## src/rtl/mdu.sv

```systemverilog
// Iterative RV32M multiply/divide unit: shift-add multiply, restoring divide, one bit per cycle.
// Define MDU_FAST_MUL_EN to replace the iterative multiply with a single-cycle product.
module mdu #(
  parameter int unsigned XLEN = 32
) (
  input  logic            clk_i,
  input  logic            rst_i,
  input  logic            start_i,
  input  logic [2:0]      op_i,
  input  logic [XLEN-1:0] src1_i,
  input  logic [XLEN-1:0] src2_i,
  input  logic            flush_i,
  output logic            busy_o,
  output logic            done_o,
  output logic [XLEN-1:0] result_o
);

  localparam int unsigned     CntW    = $clog2(XLEN);
  localparam logic [CntW-1:0] CntLast = CntW'(XLEN - 1);
  localparam logic [XLEN-1:0] MinNeg  = {1'b1, {(XLEN-1){1'b0}}};

  localparam logic [2:0] OpMul    = 3'd0;
  localparam logic [2:0] OpMulh   = 3'd1;
  localparam logic [2:0] OpMulhsu = 3'd2;
  localparam logic [2:0] OpMulhu  = 3'd3;
  localparam logic [2:0] OpDiv    = 3'd4;
  localparam logic [2:0] OpDivu   = 3'd5;
  localparam logic [2:0] OpRem    = 3'd6;
  localparam logic [2:0] OpRemu   = 3'd7;

  typedef enum logic [1:0] {StIdle, StCalc, StFix} state_e;

  state_e            state_q, state_d;
  logic [2:0]        op_q, op_d;
  logic [XLEN-1:0]   a_q, a_d;    // multiplicand or divisor magnitude
  logic [XLEN-1:0]   hi_q, hi_d;  // product high half or partial remainder
  logic [XLEN-1:0]   lo_q, lo_d;  // multiplier/product low half or dividend/quotient
  logic [CntW-1:0]   cnt_q, cnt_d;
  logic              neg_q, neg_d;
  logic              spec_q, spec_d;
  logic              done_q, done_d;
  logic [XLEN-1:0]   result_q, result_d;

  logic              s1_neg, s2_neg;
  logic [XLEN-1:0]   abs1, abs2;
  logic [XLEN:0]     mul_sum;
  logic              div_ge;
  logic [XLEN-1:0]   div_diff;
  logic [2*XLEN-1:0] prod;

  assign s1_neg   = src1_i[XLEN-1];
  assign s2_neg   = src2_i[XLEN-1];
  assign abs1     = s1_neg ? -src1_i : src1_i;
  assign abs2     = s2_neg ? -src2_i : src2_i;
  assign mul_sum  = {1'b0, hi_q} + (lo_q[0] ? {1'b0, a_q} : '0);
  assign div_ge   = {hi_q, lo_q[XLEN-1]} >= {1'b0, a_q};
  // Remainder stays below the divisor, so the modular XLEN-bit difference is exact.
  assign div_diff = {hi_q[XLEN-2:0], lo_q[XLEN-1]} - a_q;
  assign prod     = neg_q ? -{hi_q, lo_q} : {hi_q, lo_q};

`ifdef MDU_FAST_MUL_EN
  logic signed [2*XLEN+1:0] fast_a, fast_b, fast_prod;
  assign fast_a    = {{(XLEN+2){((op_q == OpMulh) || (op_q == OpMulhsu)) & a_q[XLEN-1]}}, a_q};
  assign fast_b    = {{(XLEN+2){(op_q == OpMulh) & lo_q[XLEN-1]}}, lo_q};
  assign fast_prod = fast_a * fast_b;
`endif

  always_comb begin
    state_d  = state_q;
    op_d     = op_q;
    a_d      = a_q;
    hi_d     = hi_q;
    lo_d     = lo_q;
    cnt_d    = cnt_q;
    neg_d    = neg_q;
    spec_d   = spec_q;
    done_d   = 1'b0;
    result_d = result_q;

    unique case (state_q)
      StIdle: begin
        if (start_i && !flush_i) begin
          op_d    = op_i;
          cnt_d   = '0;
          spec_d  = 1'b0;
          hi_d    = '0;
          state_d = StCalc;
          case (op_i)
            OpMul:    begin a_d = src1_i; lo_d = src2_i; neg_d = 1'b0;            end
            OpMulh:   begin a_d = abs1;   lo_d = abs2;   neg_d = s1_neg ^ s2_neg; end
            OpMulhsu: begin a_d = abs1;   lo_d = src2_i; neg_d = s1_neg;          end
            OpMulhu:  begin a_d = src1_i; lo_d = src2_i; neg_d = 1'b0;            end
            OpDiv:    begin a_d = abs2;   lo_d = abs1;   neg_d = s1_neg ^ s2_neg; end
            OpDivu:   begin a_d = src2_i; lo_d = src1_i; neg_d = 1'b0;            end
            OpRem:    begin a_d = abs2;   lo_d = abs1;   neg_d = s1_neg;          end
            default:  begin a_d = src2_i; lo_d = src1_i; neg_d = 1'b0;            end
          endcase
          // Special results are parked in lo_q and emitted unmodified by FIX.
          if (op_i[2] && (src2_i == '0)) begin
            spec_d  = 1'b1;
            lo_d    = op_i[1] ? src1_i : '1;
            state_d = StFix;
          end else if (((op_i == OpDiv) || (op_i == OpRem)) && (src1_i == MinNeg) &&
                       (src2_i == '1)) begin
            spec_d  = 1'b1;
            lo_d    = op_i[1] ? '0 : src1_i;
            state_d = StFix;
          end
`ifdef MDU_FAST_MUL_EN
          if (!op_i[2]) begin
            a_d     = src1_i;
            lo_d    = src2_i;
            neg_d   = 1'b0;
            state_d = StFix;
          end
`endif
        end
      end
      StCalc: begin
        cnt_d = cnt_q + 1'b1;
        if (op_q[2]) begin
          hi_d = div_ge ? div_diff : {hi_q[XLEN-2:0], lo_q[XLEN-1]};
          lo_d = {lo_q[XLEN-2:0], div_ge};
        end else begin
          hi_d = mul_sum[XLEN:1];
          lo_d = {mul_sum[0], lo_q[XLEN-1:1]};
        end
        if (cnt_q == CntLast) state_d = StFix;
      end
      StFix: begin
        state_d = StIdle;
        done_d  = 1'b1;
        if (spec_q) begin
          result_d = lo_q;
        end else begin
          case (op_q)
            OpMul:                     result_d = prod[XLEN-1:0];
            OpMulh, OpMulhsu, OpMulhu: result_d = prod[2*XLEN-1:XLEN];
            OpDiv, OpDivu:             result_d = neg_q ? -lo_q : lo_q;
            default:                   result_d = neg_q ? -hi_q : hi_q;
          endcase
`ifdef MDU_FAST_MUL_EN
          if (!op_q[2]) begin
            result_d = (op_q == OpMul) ? fast_prod[XLEN-1:0] : fast_prod[2*XLEN-1:XLEN];
          end
`endif
        end
      end
      default: state_d = StIdle;
    endcase

    if (flush_i) begin
      state_d  = StIdle;
      done_d   = 1'b0;
      result_d = result_q;
    end
  end

  always_ff @(posedge clk_i) begin
    if (rst_i) begin
      state_q  <= StIdle;
      op_q     <= '0;
      a_q      <= '0;
      hi_q     <= '0;
      lo_q     <= '0;
      cnt_q    <= '0;
      neg_q    <= 1'b0;
      spec_q   <= 1'b0;
      done_q   <= 1'b0;
      result_q <= '0;
    end else begin
      state_q  <= state_d;
      op_q     <= op_d;
      a_q      <= a_d;
      hi_q     <= hi_d;
      lo_q     <= lo_d;
      cnt_q    <= cnt_d;
      neg_q    <= neg_d;
      spec_q   <= spec_d;
      done_q   <= done_d;
      result_q <= result_d;
    end
  end

  assign busy_o   = (state_q != StIdle);
  assign done_o   = done_q;
  assign result_o = result_q;

endmodule

```

## config.mk

```make
export PLATFORM = asap7
export DESIGN_NAME = mdu
export DESIGN_NICKNAME = d
export VERILOG_FILES = /design/src/rtl/mdu.sv
export SDC_FILE = /design/constraint.sdc
export NUM_CORES = 1
export LEC_CHECK = 0
export BUFFER_PORTS_ARGS = -buffer_cell BUFx4_ASAP7_75t_R
export CAP_MARGIN = 25
export CORE_MARGIN = 2
export CORE_UTILIZATION = 64
export CORNER = BC
export CTS_BUF_LIST = BUFx8_ASAP7_75t_R
export DETAILED_ROUTE_END_ITERATION = 16
export GPL_TIMING_DRIVEN = 0
export MAX_ROUTING_LAYER = M5
export PLACE_DENSITY = 0.94
export SYNTH_ARGS = -nofsm -noshare
export SYNTH_HDL_FRONTEND = slang
export SYNTH_SLANG_ARGS = --single-unit
```

## constraint.sdc

```tcl
# times in ps, capacitances in fF
create_clock -name clk_i -period 550 [get_ports clk_i]
set_clock_uncertainty 10 [all_clocks]
set_input_delay 0 -clock clk_i [delete_from_list [all_inputs] [get_ports clk_i]]
set_output_delay 0 -clock clk_i [all_outputs]
set_load 1 [all_outputs]
```

# After elaboration in Yosys (flattened, before gate mapping)
# Cells that the tools add are included.
[totals]
register_bits = 141
inputBits = 71
output_inout_bits = 34
word_cells = 95
[classes]
addsub = 8
magnitude_cmp = 1
n_eq_ne = 17
n_mux = 32
n_bitwise = 2
reduce_logical = 25
[op_table]
columns = ["op", "n"]
rows = [
  ["32-bit two-way mux", 15],
  ["32-bit one-hot mux with 3 select lines", 3],
  ["32-bit negation", 4],
  ["32-bit one-hot mux with 2 select lines", 2],
  ["32-bit equality test, second input constant", 2],
  ["64-bit two-way mux", 1],
  ["64-bit negation", 1],
  ["32-bit by 32-bit adder with 33-bit output", 1],
  ["33-bit by 32-bit greater-or-equal comparator with 1-bit output", 1],
  ["32-bit zero test", 1],
  ["32-bit subtractor", 1],
  ["2-bit OR reduction", 7],
  ["3-bit by 2-bit equality test with 1-bit output, second input constant", 4],
  ["3-bit equality test, second input constant", 4],
  ["5-bit one-hot mux with 2 select lines", 1],
  ["2-bit two-way mux", 4],
  ["2-bit AND reduction", 4],
  ["3-bit by 1-bit equality test with 1-bit output, second input constant", 2],
  ["3-bit zero test", 2],
  ["3-bit OR reduction", 2],
  ["5-bit by 1-bit adder with 5-bit output, second input constant", 1],
  ["5-bit equality test, second input constant", 1],
  ["5-bit two-way mux", 1],
  ["1-bit logical AND", 4],
  ["12 further kinds", 16],
]

# Longest topological paths before layout
# Gate-level depths: netlist (run 1).
[depth]
ltp_word = 8
depth_mapped = 20
depth_no_buf = 13

# Worst setup path after synthesis (run 1)
# OpenSTA, ideal clock, no wires.
[synth_timing]
path_type = "register -> register"
from = "register lo_q[0]"
to = "register hi_q[27]"
setup_ps = 14.2
arrival_time_ps = 465.5
required_ps = 525.8
path_slack_ps = 60.3
path_stages_with_launch = 21
n_path_buf = 7
period_less_slack_ps = 489.7
path_cell_list = "DFFHQNx1 BUFx3 BUFx2 BUFx2 BUFx2 BUFx2 BUFx2 BUFx2 OR2x2 FAx1 INVx1 AO221x1 OA21x2 OA211x2 OA31x2 OA31x2 OA21x2 OA21x2 XOR2x2 OA211x2 OAI22x1"
[synth_via]
elab_chain_len = 4
[synth_lines]
columns = ["element", "line", "source"]
rows = [
  ["from (decl)", "37", "logic [XLEN-1:0] lo_q, lo_d;"],
  ["from (signal assigned)", "176", "lo_q <= lo_d;"],
  ["32-bit two-way mux", "55", "assign mul_sum = {1'b0, hi_q} + (lo_q[0] ? {1'b0, a_q} : '0);"],
  ["32-bit by 32-bit adder with 33-bit output", "55", ""],
  ["32-bit two-way mux", "121", "if (op_q[2]) begin"],
  ["32-bit one-hot mux with 2 select lines", "80", "unique case (state_q)"],
  ["to (signal assigned)", "175", "hi_q <= hi_d;"],
  ["to (decl)", "36", "logic [XLEN-1:0] hi_q, hi_d;"],
]
# No other way between the ends.
# A chain may end at the register's enable or synchronous reset.

# Final worst setup path (run 1)
[layout_timing]
from = "register lo_q[0]"
to = "register hi_q[23]"
# Same word-level chain as after synthesis.

==> flow_summary_export.csv, run 1 <==
group,metric,value,unit
run_status,outcome,"finished, final reports clean",
yosys,syn_nets,2568,
route,drc,0,
clocking,clock_latency,55,ps
clocking,path_clk_slew,14,ps
worst_setup_path,worstSetupPathType,"flop to flop",
layout,nets,2730,
route,wl_per_cell,3.42,um
sta,finalSetupViolations,0,
sta,rsz0062_at_grt,"no",
worst_setup_path,crit_arrival,580,ps
grt,grt_overflow_total,0,
die,io_pins,105,
worst_setup_path,path_cells,"BUFx3, BUFx2, BUFx2, BUFx2, BUFx2, OR2x2, FAx1, INVx1, OA21x2, OA21x2, OA211x2, OA31x2, OA31x2, OAI21x1, AO21x1, XNOR2x2, AO32x1, AO21x1",
power,power-per-cell-area,4590,nW/um2
sta,min_period_over_period,0.987,
die,num_rows,77,
yosys,netlist_area,285,um2
sta,hold_viol,0,
die,dieWidth,25.1,um
die,start_util,0.652,
sta,worst_pin_slew,103,ps
layout,final_cell_mix,"BUFx2 (274), AO21x1 (235), XNOR2x2 (228)",
sta,timing.hold.ws,1.61,ps
layout,final_common_cell,"BUFx2",
yosys,ys_types,49,
grt,grt_max_degree,20,
route,drt-pass1-iter-count,5,
layout,n_antenna_cell,0,
grt,grt_pass1_vias,23700,
clocking,postCtsSetupBuffers,0,
clocking,clockBufferDepth,2,
grt,grt_pass1_wl,13800,um
route,ant_nets,0,
worst_setup_path,end_kind,"flop",
route,routed_wirelength,9650,um
route,drt_iter0_markers,1169,
yosys,async_flop_share,0,
yosys,ys_seq_elements,141,
yosys,synth.yosys.seq_area_share,0.144,
yosys,syn_avg_cell_area,0.114,um2
placed_design,post-place-ws,-19.5,ps
worst_setup_path,critical_path.top_delay_family,"buffers and inverters",
worst_setup_path,cp_slowest_cell,"BUFx2",
placed_design,dp.cells,2741,
layout,area_growth,7.71,%
die,die_y,25.1,um
power,p_leak,231,nW
die,die-area,629,um2
layout,layout.area.seq,41.1,um2
layout,final_cells,2824,
worst_setup_path,timing.critical_path.buf_inv,6,
sta,period_minus_slack,543,ps
worst_setup_path,crit_required,586,ps
yosys,synth_ff_type,"DFFHQNx1",
layout,multi_input_area,218,um2
clocking,cts-resized-gates,0,
worst_setup_path,crit_top_cell,"BUFx2",
route,viasPerCell,9.80,
yosys,syn_inst,2495,
clocking,cts_num_sinks,141,
yosys,yosysWarnings,1,
layout,layout-drive-gt1-share,0.504,
sta,maxSlewViolCount,0,
clocking,htreeDepth,4,
placed_design,place_congestion,0.813,
run,cap_viol_max_count,0,
route,vias,27700,
placed_design,portBuffers,92,
worst_setup_path,crit_fanout,25,
placed_design,dp_hpwl,7530,um
sta,setup_ws,6.90,ps
sta,relSlewSlack,0.678,
clocking,cts_root_buf,"BUFx8",
die,core,437,um2
clocking,cts_buffers,17,
layout,nFillCells,2004,
sta,achievable-frequency,1840,MHz
worst_setup_path,critPathLaunchType,"flop",
clocking,cts_tree,"built",
grt,track_usage,0.225,
hold_path,hold_class,"input pin to flop",
power,peakVddDrop,0.00246,V
worst_setup_path,crit_path_max_incr_delay,45,ps
==> cell type report <==
cell class / instances / share of cell area
repair buffers: 145 / 0.0432
flip-flops and latches: 141 / 0.134
inverters: 182 / 0.0260
multi-input cells: 1939 / 0.712
well taps: 154 / 0.0146
clock inverters: 12 / 0.00281
clock buffers: 20 / 0.0114
plain buffers: 231 / 0.0560
==> Yosys cell counts (93+ instances only) <==
cell,count,share of area
AO21x1,235,0.072
XNOR2x2,228,0.13
BUFx2,223,0.057
AND2x2,196,0.060
INVx1,181,0.028
OA211x2,180,0.074
DFFHQNx1,141,0.14
OA21x2,134,0.048
NAND2x1,128,0.039
OR3x1,109,0.034
NOR2x1,106,0.033
AO221x1,93,0.048
==> worst reg2reg max path, stage by stage, from the launching register on <==
cell and delay, ps:
DFFHQNx1 35, BUFx3 28, BUFx2 69, BUFx2 39, BUFx2 40, BUFx2 41, OR2x2 29, FAx1 23
INVx1 17, OA21x2 21, OA21x2 18, OA211x2 25, OA31x2 23, OA31x2 24, OAI21x1 13, AO21x1 21
XNOR2x2 27, AO32x1 21, AO21x1 16
==> final timing paths <==
check | slack, ps | cells after the start | endpoint | startpoint
worst max-delay path | 7 | 18 | hi_q[23]$_SDFFE_PP0P_ | lo_q[0]$_SDFFE_PP0P_
worst min-delay path | 2 | 5 | a_q[22]$_SDFFE_PP0P_ | src2_i[22]
worst max register to register | 7 | 18 | hi_q[23]$_SDFFE_PP0P_ | lo_q[0]$_SDFFE_PP0P_
worst min register to register | 31 | 1 | result_o[15]$_SDFFE_PP0P_ | result_o[15]$_SDFFE_PP0P_
==> state kept, by name (all words and copies together) (netlist names) <==
signal,cells
a_q,32
cnt_q,5
done_o,1
hi_q,32
lo_q,32
neg_q,1
op_q,3
result_o,32
spec_q,1
state_q,2
==> power by group <==
part / internal (mW) / total, mW / switching [mW]
Clock: 0.174 / 0.339 / 0.165
Sequential: 0.409 / 0.426 / 0.0167
Combinational: 0.317 / 0.641 / 0.324
Total: 0.900 / 1.41 / 0.506
==> per-layer routing <==
layer / vias up / global-route usage / routed length [um]
M1: 9270 / - / -
M2: 13900 / 0.355 / 2480
M3: 3911 / 0.357 / 4540
M4: 640 / 0.0716 / 2050
M5: 0 / 0.0561 / 583
M6: 0 / - / 0
M7: - / - / 0
==> metrics by stage <==
step / instance area (um2) / util / total power, mW / setup TNS, ps
5_1_grt: 307 / 0.702 / 1.42 / 0
6_report: 307 / 0.702 / 1.41 / 0
3_5_place_dp: 299 / 0.684 / 1.05 / -95.0
2_1_floorplan: 285 / - / 0.941 / 0
3_3_place_gp: 299 / 0.684 / 1.04 / -93.9
4_1_cts: 307 / 0.702 / 1.38 / 0
==> timing repair <==
| action | in CTS | in global routing |
|---|---|---|
| endpoints found under the setup margin | 8 | 8 |
| endpoints found under the hold margin | 30 | 0 |
| pin swaps | 0 | 0 |
| hold buffers | 53 | 0 |
==> cell families (layout without fill, tap and decap cells) <==
group,Yosys count,after routing,synth area share
AO/OA/AOI/OAI,849,849,0.345
AND/OR/NAND/NOR,768,768,0.244
buffers and inverters,415,590,0.0888
XOR/XNOR,277,277,0.156
flip-flops,141,141,0.144
adder cells (fa/ha/maj),45,45,0.0213
(Power assumes the default switching activity.)
==> run 2, diff against run 1 <==
--- a/config.mk
+++ b/config.mk
@@ -8,13 +8,13 @@
 export BUFFER_PORTS_ARGS = -buffer_cell BUFx4_ASAP7_75t_R
 export CAP_MARGIN = 25
 export CORE_MARGIN = 2
-export CORE_UTILIZATION = 64
+export CORE_UTILIZATION = 50
 export CORNER = BC
 export CTS_BUF_LIST = BUFx8_ASAP7_75t_R
 export DETAILED_ROUTE_END_ITERATION = 16
 export GPL_TIMING_DRIVEN = 0
 export MAX_ROUTING_LAYER = M5
-export PLACE_DENSITY = 0.94
+export PLACE_DENSITY = 0.78
 export SYNTH_ARGS = -nofsm -noshare
 export SYNTH_HDL_FRONTEND = slang
 export SYNTH_SLANG_ARGS = --single-unit
==> flow_summary_export.csv, run 2 (synthesis results as in run 1) <==
group,metric,value,unit
power,peakVddDrop,0.00224,V
sta,rsz0062_at_grt,"no",
grt,grt_pass1_vias,22900,
worst_setup_path,crit_required,581,ps
sta,worst_pin_slew,81.1,ps
worst_setup_path,end_kind,"flop",
sta,period_minus_slack,540,ps
route,drc,0,
clocking,cts_root_buf,"BUFx8",
sta,finalSetupViolations,0,
route,viasPerCell,9.58,
die,num_rows,87,
route,drt-pass1-iter-count,5,
die,die_y,27.9,um
placed_design,dp.cells,2761,
layout,n_antenna_cell,0,
worst_setup_path,critPathLaunchType,"flop",
clocking,path_clk_slew,15,ps
grt,grt_max_degree,20,
die,io_pins,105,
layout,final_cells,2863,
sta,relSlewSlack,0.747,
clocking,cts_num_sinks,141,
sta,finalSetupTns,0,ps
run,cap_viol_max_count,0,
placed_design,post-place-ws,-22.3,ps
grt,grt_overflow_total,0,
clocking,cts_tree,"built",
die,die-area,776,um2
worst_setup_path,path_cells,"BUFx3, BUFx2, BUFx3, BUFx2, BUFx3, BUFx2, OR2x2, FAx1, INVx1, AO221x1, OA21x2, OA211x2, OA31x2, OA31x2, OA21x2, OA21x2, XOR2x2, OA211x2, OAI22x1",
power,power_frac_seq,0.302,
power,power,1.41,mW
worst_setup_path,worstSetupPathType,"flop to flop",
route,ant_nets,0,
power,p_leak,232,nW
grt,grt_pass1_wl,14200,um
power,p_int,0.890,mW
clocking,cts_buffers,17,
placed_design,place_area,299,um2
route,wl_per_cell,3.50,um
layout,final_common_cell,"BUFx2",
worst_setup_path,crit_arrival,570,ps
placed_design,dp_hpwl,7860,um
clocking,htreeDepth,4,
layout,area_growth,8.46,%
clocking,clock_latency,54,ps
grt,track_usage,0.195,
power,power-per-cell-area,4560,nW/um2
hold_path,hold_class,"input pin to flop",
die,dieWidth,27.9,um
sta,hold_viol,0,
worst_setup_path,crit_path_max_incr_delay,39,ps
route,drt_iter0_markers,1052,
worst_setup_path,cp_slowest_cell,"BUFx3",
power,p_switching,0.518,mW
placed_design,portBuffers,92,
clocking,clockBufferDepth,2,
power,combinationalPowerShare,0.459,
die,core,558,um2
sta,timing.hold.ws,2.25,ps
layout,final_core_util,0.553,
run_status,outcome,"finished, final reports clean",
layout,final_cell_area,309,um2
layout,layout-drive-gt1-share,0.508,
sta,setup_ws,10.4,ps
route,routed_wirelength,10000,um
die,start_util,0.510,
sta,maxSlewViolCount,0,
worst_setup_path,crit_fanout,19,
layout,final_cell_mix,"BUFx2 (291), AO21x1 (235), XNOR2x2 (228)",
sta,min_period_over_period,0.981,
placed_design,place_congestion,0.794,
sta,achievable-frequency,1850,MHz
route,vias,27400,
layout,nets,2749,
power,p_clk_frac,0.239,
power,swShare,0.368,
## run 2: changes by cell type in the layout (fill, tap and decap cells not counted)
cell / change
INVx1: -2
BUFx8: -2
BUFx3: +2
INVx4: +4
BUFx2: +17
CKINVDCx5p33: +1
INVx5: -1
## run 2: cell type report
type                       instances  area [um2]
clock inverter                    14        1.34
tap                              174        5.07
fill                            2950         249
sequential                       141        41.1
multi-input combinational       1939         218
clock buffer                      18        3.15
inverter                         182        7.98
buffer                           232        17.3
timing repair buffer             163        14.6
## run 2: worst max-delay path: cells and delay by family (launching register included)
kind	cells	cell delay [ps]
DFF	1	36
AOI/OAI and AO/OA	9	187
and+or+nand+nor	1	24
adders and majority gates	1	19
buffers and inverters	7	214
xor gates and xnor gates	1	20
## run 2: repair_timing
item,in CTS,in global routing
endpoints found under the setup margin,9,3
hold buffers,71,0
gates cloned,0,0
hold endpoints to repair,44,0
resized for setup,1,1
setup buffers,0,0
## run 2: per-layer routing
metal | up-vias | part of all wire | GRT usage | wire (um)
M1 | 9308 | - | - | -
M2 | 14400 | 0.30 | 0.327 | 2980
M3 | 3322 | 0.49 | 0.316 | 4900
M4 | 389 | 0.18 | 0.0484 | 1810
M5 | 0 | 0.033 | 0.0306 | 335
M6 | 0 | 0 | - | 0
M7 | - | 0 | - | 0
## run 2: power by group through the flow
stage               clock network, mW  logic [mW]  registers, mW
floorplan                           0       0.508          0.433
global placement                    0       0.613          0.436
detailed placement                  0       0.618          0.437
CTS                             0.335       0.631          0.424
global route                    0.347       0.655          0.425
finish                          0.337       0.646          0.425
## run 2: path summary, 6_finish.rpt
kind                                  start                         to  slack (ps)  cells past startpoint
setup reg to reg       lo_q[0]$_SDFFE_PP0P_      hi_q[27]$_SDFFE_PP0P_          10                     19
setup / recovery       lo_q[0]$_SDFFE_PP0P_      hi_q[27]$_SDFFE_PP0P_          10                     19
hold / removal                   src2_i[18]       a_q[18]$_SDFFE_PP0P_           2                      4
hold reg to reg   result_o[15]$_SDFFE_PP0P_  result_o[15]$_SDFFE_PP0P_          32                      1
==> run 3, diff against run 2 <==
--- a/config.mk
+++ b/config.mk
@@ -5,6 +5,7 @@
 export SDC_FILE = /design/constraint.sdc
 export NUM_CORES = 1
 export LEC_CHECK = 0
+export ABC_CLOCK_PERIOD_IN_PS = 630
 export BUFFER_PORTS_ARGS = -buffer_cell BUFx4_ASAP7_75t_R
 export CAP_MARGIN = 25
 export CORE_MARGIN = 2
==> constraint.sdc (replaced) <==
# times in ps, capacitances in fF
create_clock -name clk_i -period 630 [get_ports clk_i]
set_clock_uncertainty 10 [all_clocks]
set_input_delay 0 -clock clk_i [delete_from_list [all_inputs] [get_ports clk_i]]
set_output_delay 0 -clock clk_i [all_outputs]
set_load 1 [all_outputs]
==> flow_summary_export.csv, run 3 (synthesis results as in run 1) <==
group,metric,value,unit
run,cap_viol_max_count,0,
layout,nets,2750,
route,ant_nets,0,
clocking,cts_root_buf,"BUFx8",
worst_setup_path,critPathLaunchType,"flop",
power,p_leak,232,nW
die,die_y,27.9,um
sta,period_minus_slack,596,ps
clocking,path_clk_slew,16,ps
placed_design,portBuffers,92,
sta,maxSlewViolCount,0,
layout,final_cells,2864,
power,p_switching,0.453,mW
worst_setup_path,crit_path_max_incr_delay,41,ps
run_status,outcome,"finished, final reports clean",
hold_path,hold_class,"input pin to flop",
sta,worst_pin_slew,78.9,ps
grt,grt_max_degree,17,
clocking,clock_latency,55,ps
clocking,htreeDepth,4,
clocking,cts_buffers,17,
placed_design,dp_hpwl,7860,um
layout,area_growth,8.48,%
clocking,clockBufferDepth,2,
power,p_clk_frac,0.239,
power,power-per-cell-area,3980,nW/um2
route,routed_wirelength,10000,um
worst_setup_path,crit_required,660,ps
worst_setup_path,cp_slowest_cell,"BUFx2",
route,wl_per_cell,3.51,um
route,viasPerCell,9.59,
route,drt_iter0_markers,1063,
power,power_frac_seq,0.301,
placed_design,place_congestion,0.794,
grt,grt_pass1_vias,23000,
layout,final_common_cell,"BUFx2",
worst_setup_path,crit_arrival,626,ps
clocking,postCtsSetupBuffers,0,
clocking,cts_num_sinks,141,
grt,grt_pass1_wl,14300,um
placed_design,dp.cells,2761,
layout,nFillCells,2948,
clocking,cts_tree,"built",
layout,n_antenna_cell,0,
worst_setup_path,path_cells,"BUFx3, BUFx2, BUFx2, BUFx2, BUFx2, BUFx2, BUFx2, OR2x2, FAx1, INVx1, AO221x1, OA21x2, OA211x2, OA31x2, OA31x2, OA21x2, OA21x2, XOR2x2, OA211x2, OAI22x1",
worst_setup_path,end_kind,"flop",
route,vias,27500,
die,die-area,776,um2
worst_setup_path,worstSetupPathType,"flop to flop",
grt,grt_overflow_total,0,
power,p_int,0.777,mW
sta,relSlewSlack,0.753,
sta,hold_viol,0,
worst_setup_path,crit_fanout,10,
layout,layout-drive-gt1-share,0.509,
power,swShare,0.368,
die,start_util,0.510,
sta,finalSetupViolations,0,
sta,achievable-frequency,1680,MHz
clocking,cts-resized-gates,0,
route,drt-pass1-iter-count,5,
layout,final_cell_mix,"BUFx2 (294), AO21x1 (235), XNOR2x2 (228)",
sta,finalSetupTns,0,ps
die,dieWidth,27.9,um
worst_setup_path,crit_top_cell,"BUFx2",
power,peakVddDrop,0.00198,V
die,core,558,um2
die,num_rows,87,
sta,rsz0062_at_grt,"no",
die,io_pins,105,
grt,track_usage,0.195,
route,drc,0,
sta,min_period_over_period,0.946,
power,combinationalPowerShare,0.459,
clocking,postCtsHoldBufs,71,
[run 3: changes by cell type in the layout (fill, tap and decap cells not counted), sizes merged]
cell	previous run	this run
BUF	413	414
[run 3: cell type report]
| type | instances | area, um2 | area share |
|---|---|---|---|
| buffer | 233 | 17.3 | 0.0561 |
| clock buffer | 18 | 3.15 | 0.0102 |
| clock inverter | 14 | 1.34 | 0.00434 |
| inverter | 182 | 7.98 | 0.0258 |
| multi-input combinational | 1939 | 218 | 0.707 |
| sequential | 141 | 41.1 | 0.133 |
| tap | 174 | 5.07 | 0.0164 |
| timing repair buffer | 163 | 14.6 | 0.0472 |
[run 3: through the flow]
stage	utilization	instance area, um2	setup slack, ps	power, mW	hold WS, ps
floorplan	-	285	140	0.822	-4.93
global placement	0.536	299	59.9	0.916	15.7
detailed placement	0.536	299	57.7	0.920	16.3
CTS	0.553	309	54.8	1.21	0.108
global route	0.553	309	36.5	1.25	2.36
finish	0.553	309	34.1	1.23	1.20
[run 3: power groups by stage]
stage / Combinational [mW] / Clock, mW / Sequential [mW]
floorplan: 0.444 / 0 / 0.378
global placement: 0.535 / 0 / 0.381
detailed placement: 0.539 / 0 / 0.381
CTS: 0.551 / 0.292 / 0.370
global route: 0.572 / 0.303 / 0.371
finish: 0.565 / 0.295 / 0.371
[run 3: path summary, 6_finish.rpt]
kind | cells past startpoint | startpoint | slack [ps] | endpoint
max | 20 | lo_q[0]$_SDFFE_PP0P_ | 34 | hi_q[27]$_SDFFE_PP0P_
min reg2reg | 1 | result_o[15]$_SDFFE_PP0P_ | 32 | result_o[15]$_SDFFE_PP0P_
min | 4 | src2_i[6] | 1 | a_q[6]$_SDFFE_PP0P_
max reg2reg | 20 | lo_q[0]$_SDFFE_PP0P_ | 34 | hi_q[27]$_SDFFE_PP0P_
[run 3: layer usage]
metal / routed length, um / GRT usage
M2: 2990 / 0.326
M3: 4890 / 0.317
M4: 1810 / 0.0500
M5: 348 / 0.0309
M6: 0 / -
M7: 0 / -
[run 3: critical path: cells and delay by family (launching register included)]
kind / cells / cell delay [ps]
xor+xnor: 1 / 20
flops: 1 / 36
simple gates: 1 / 24
buf+inv: 8 / 260
compound gates: 9 / 187
fa+ha+maj: 1 / 18
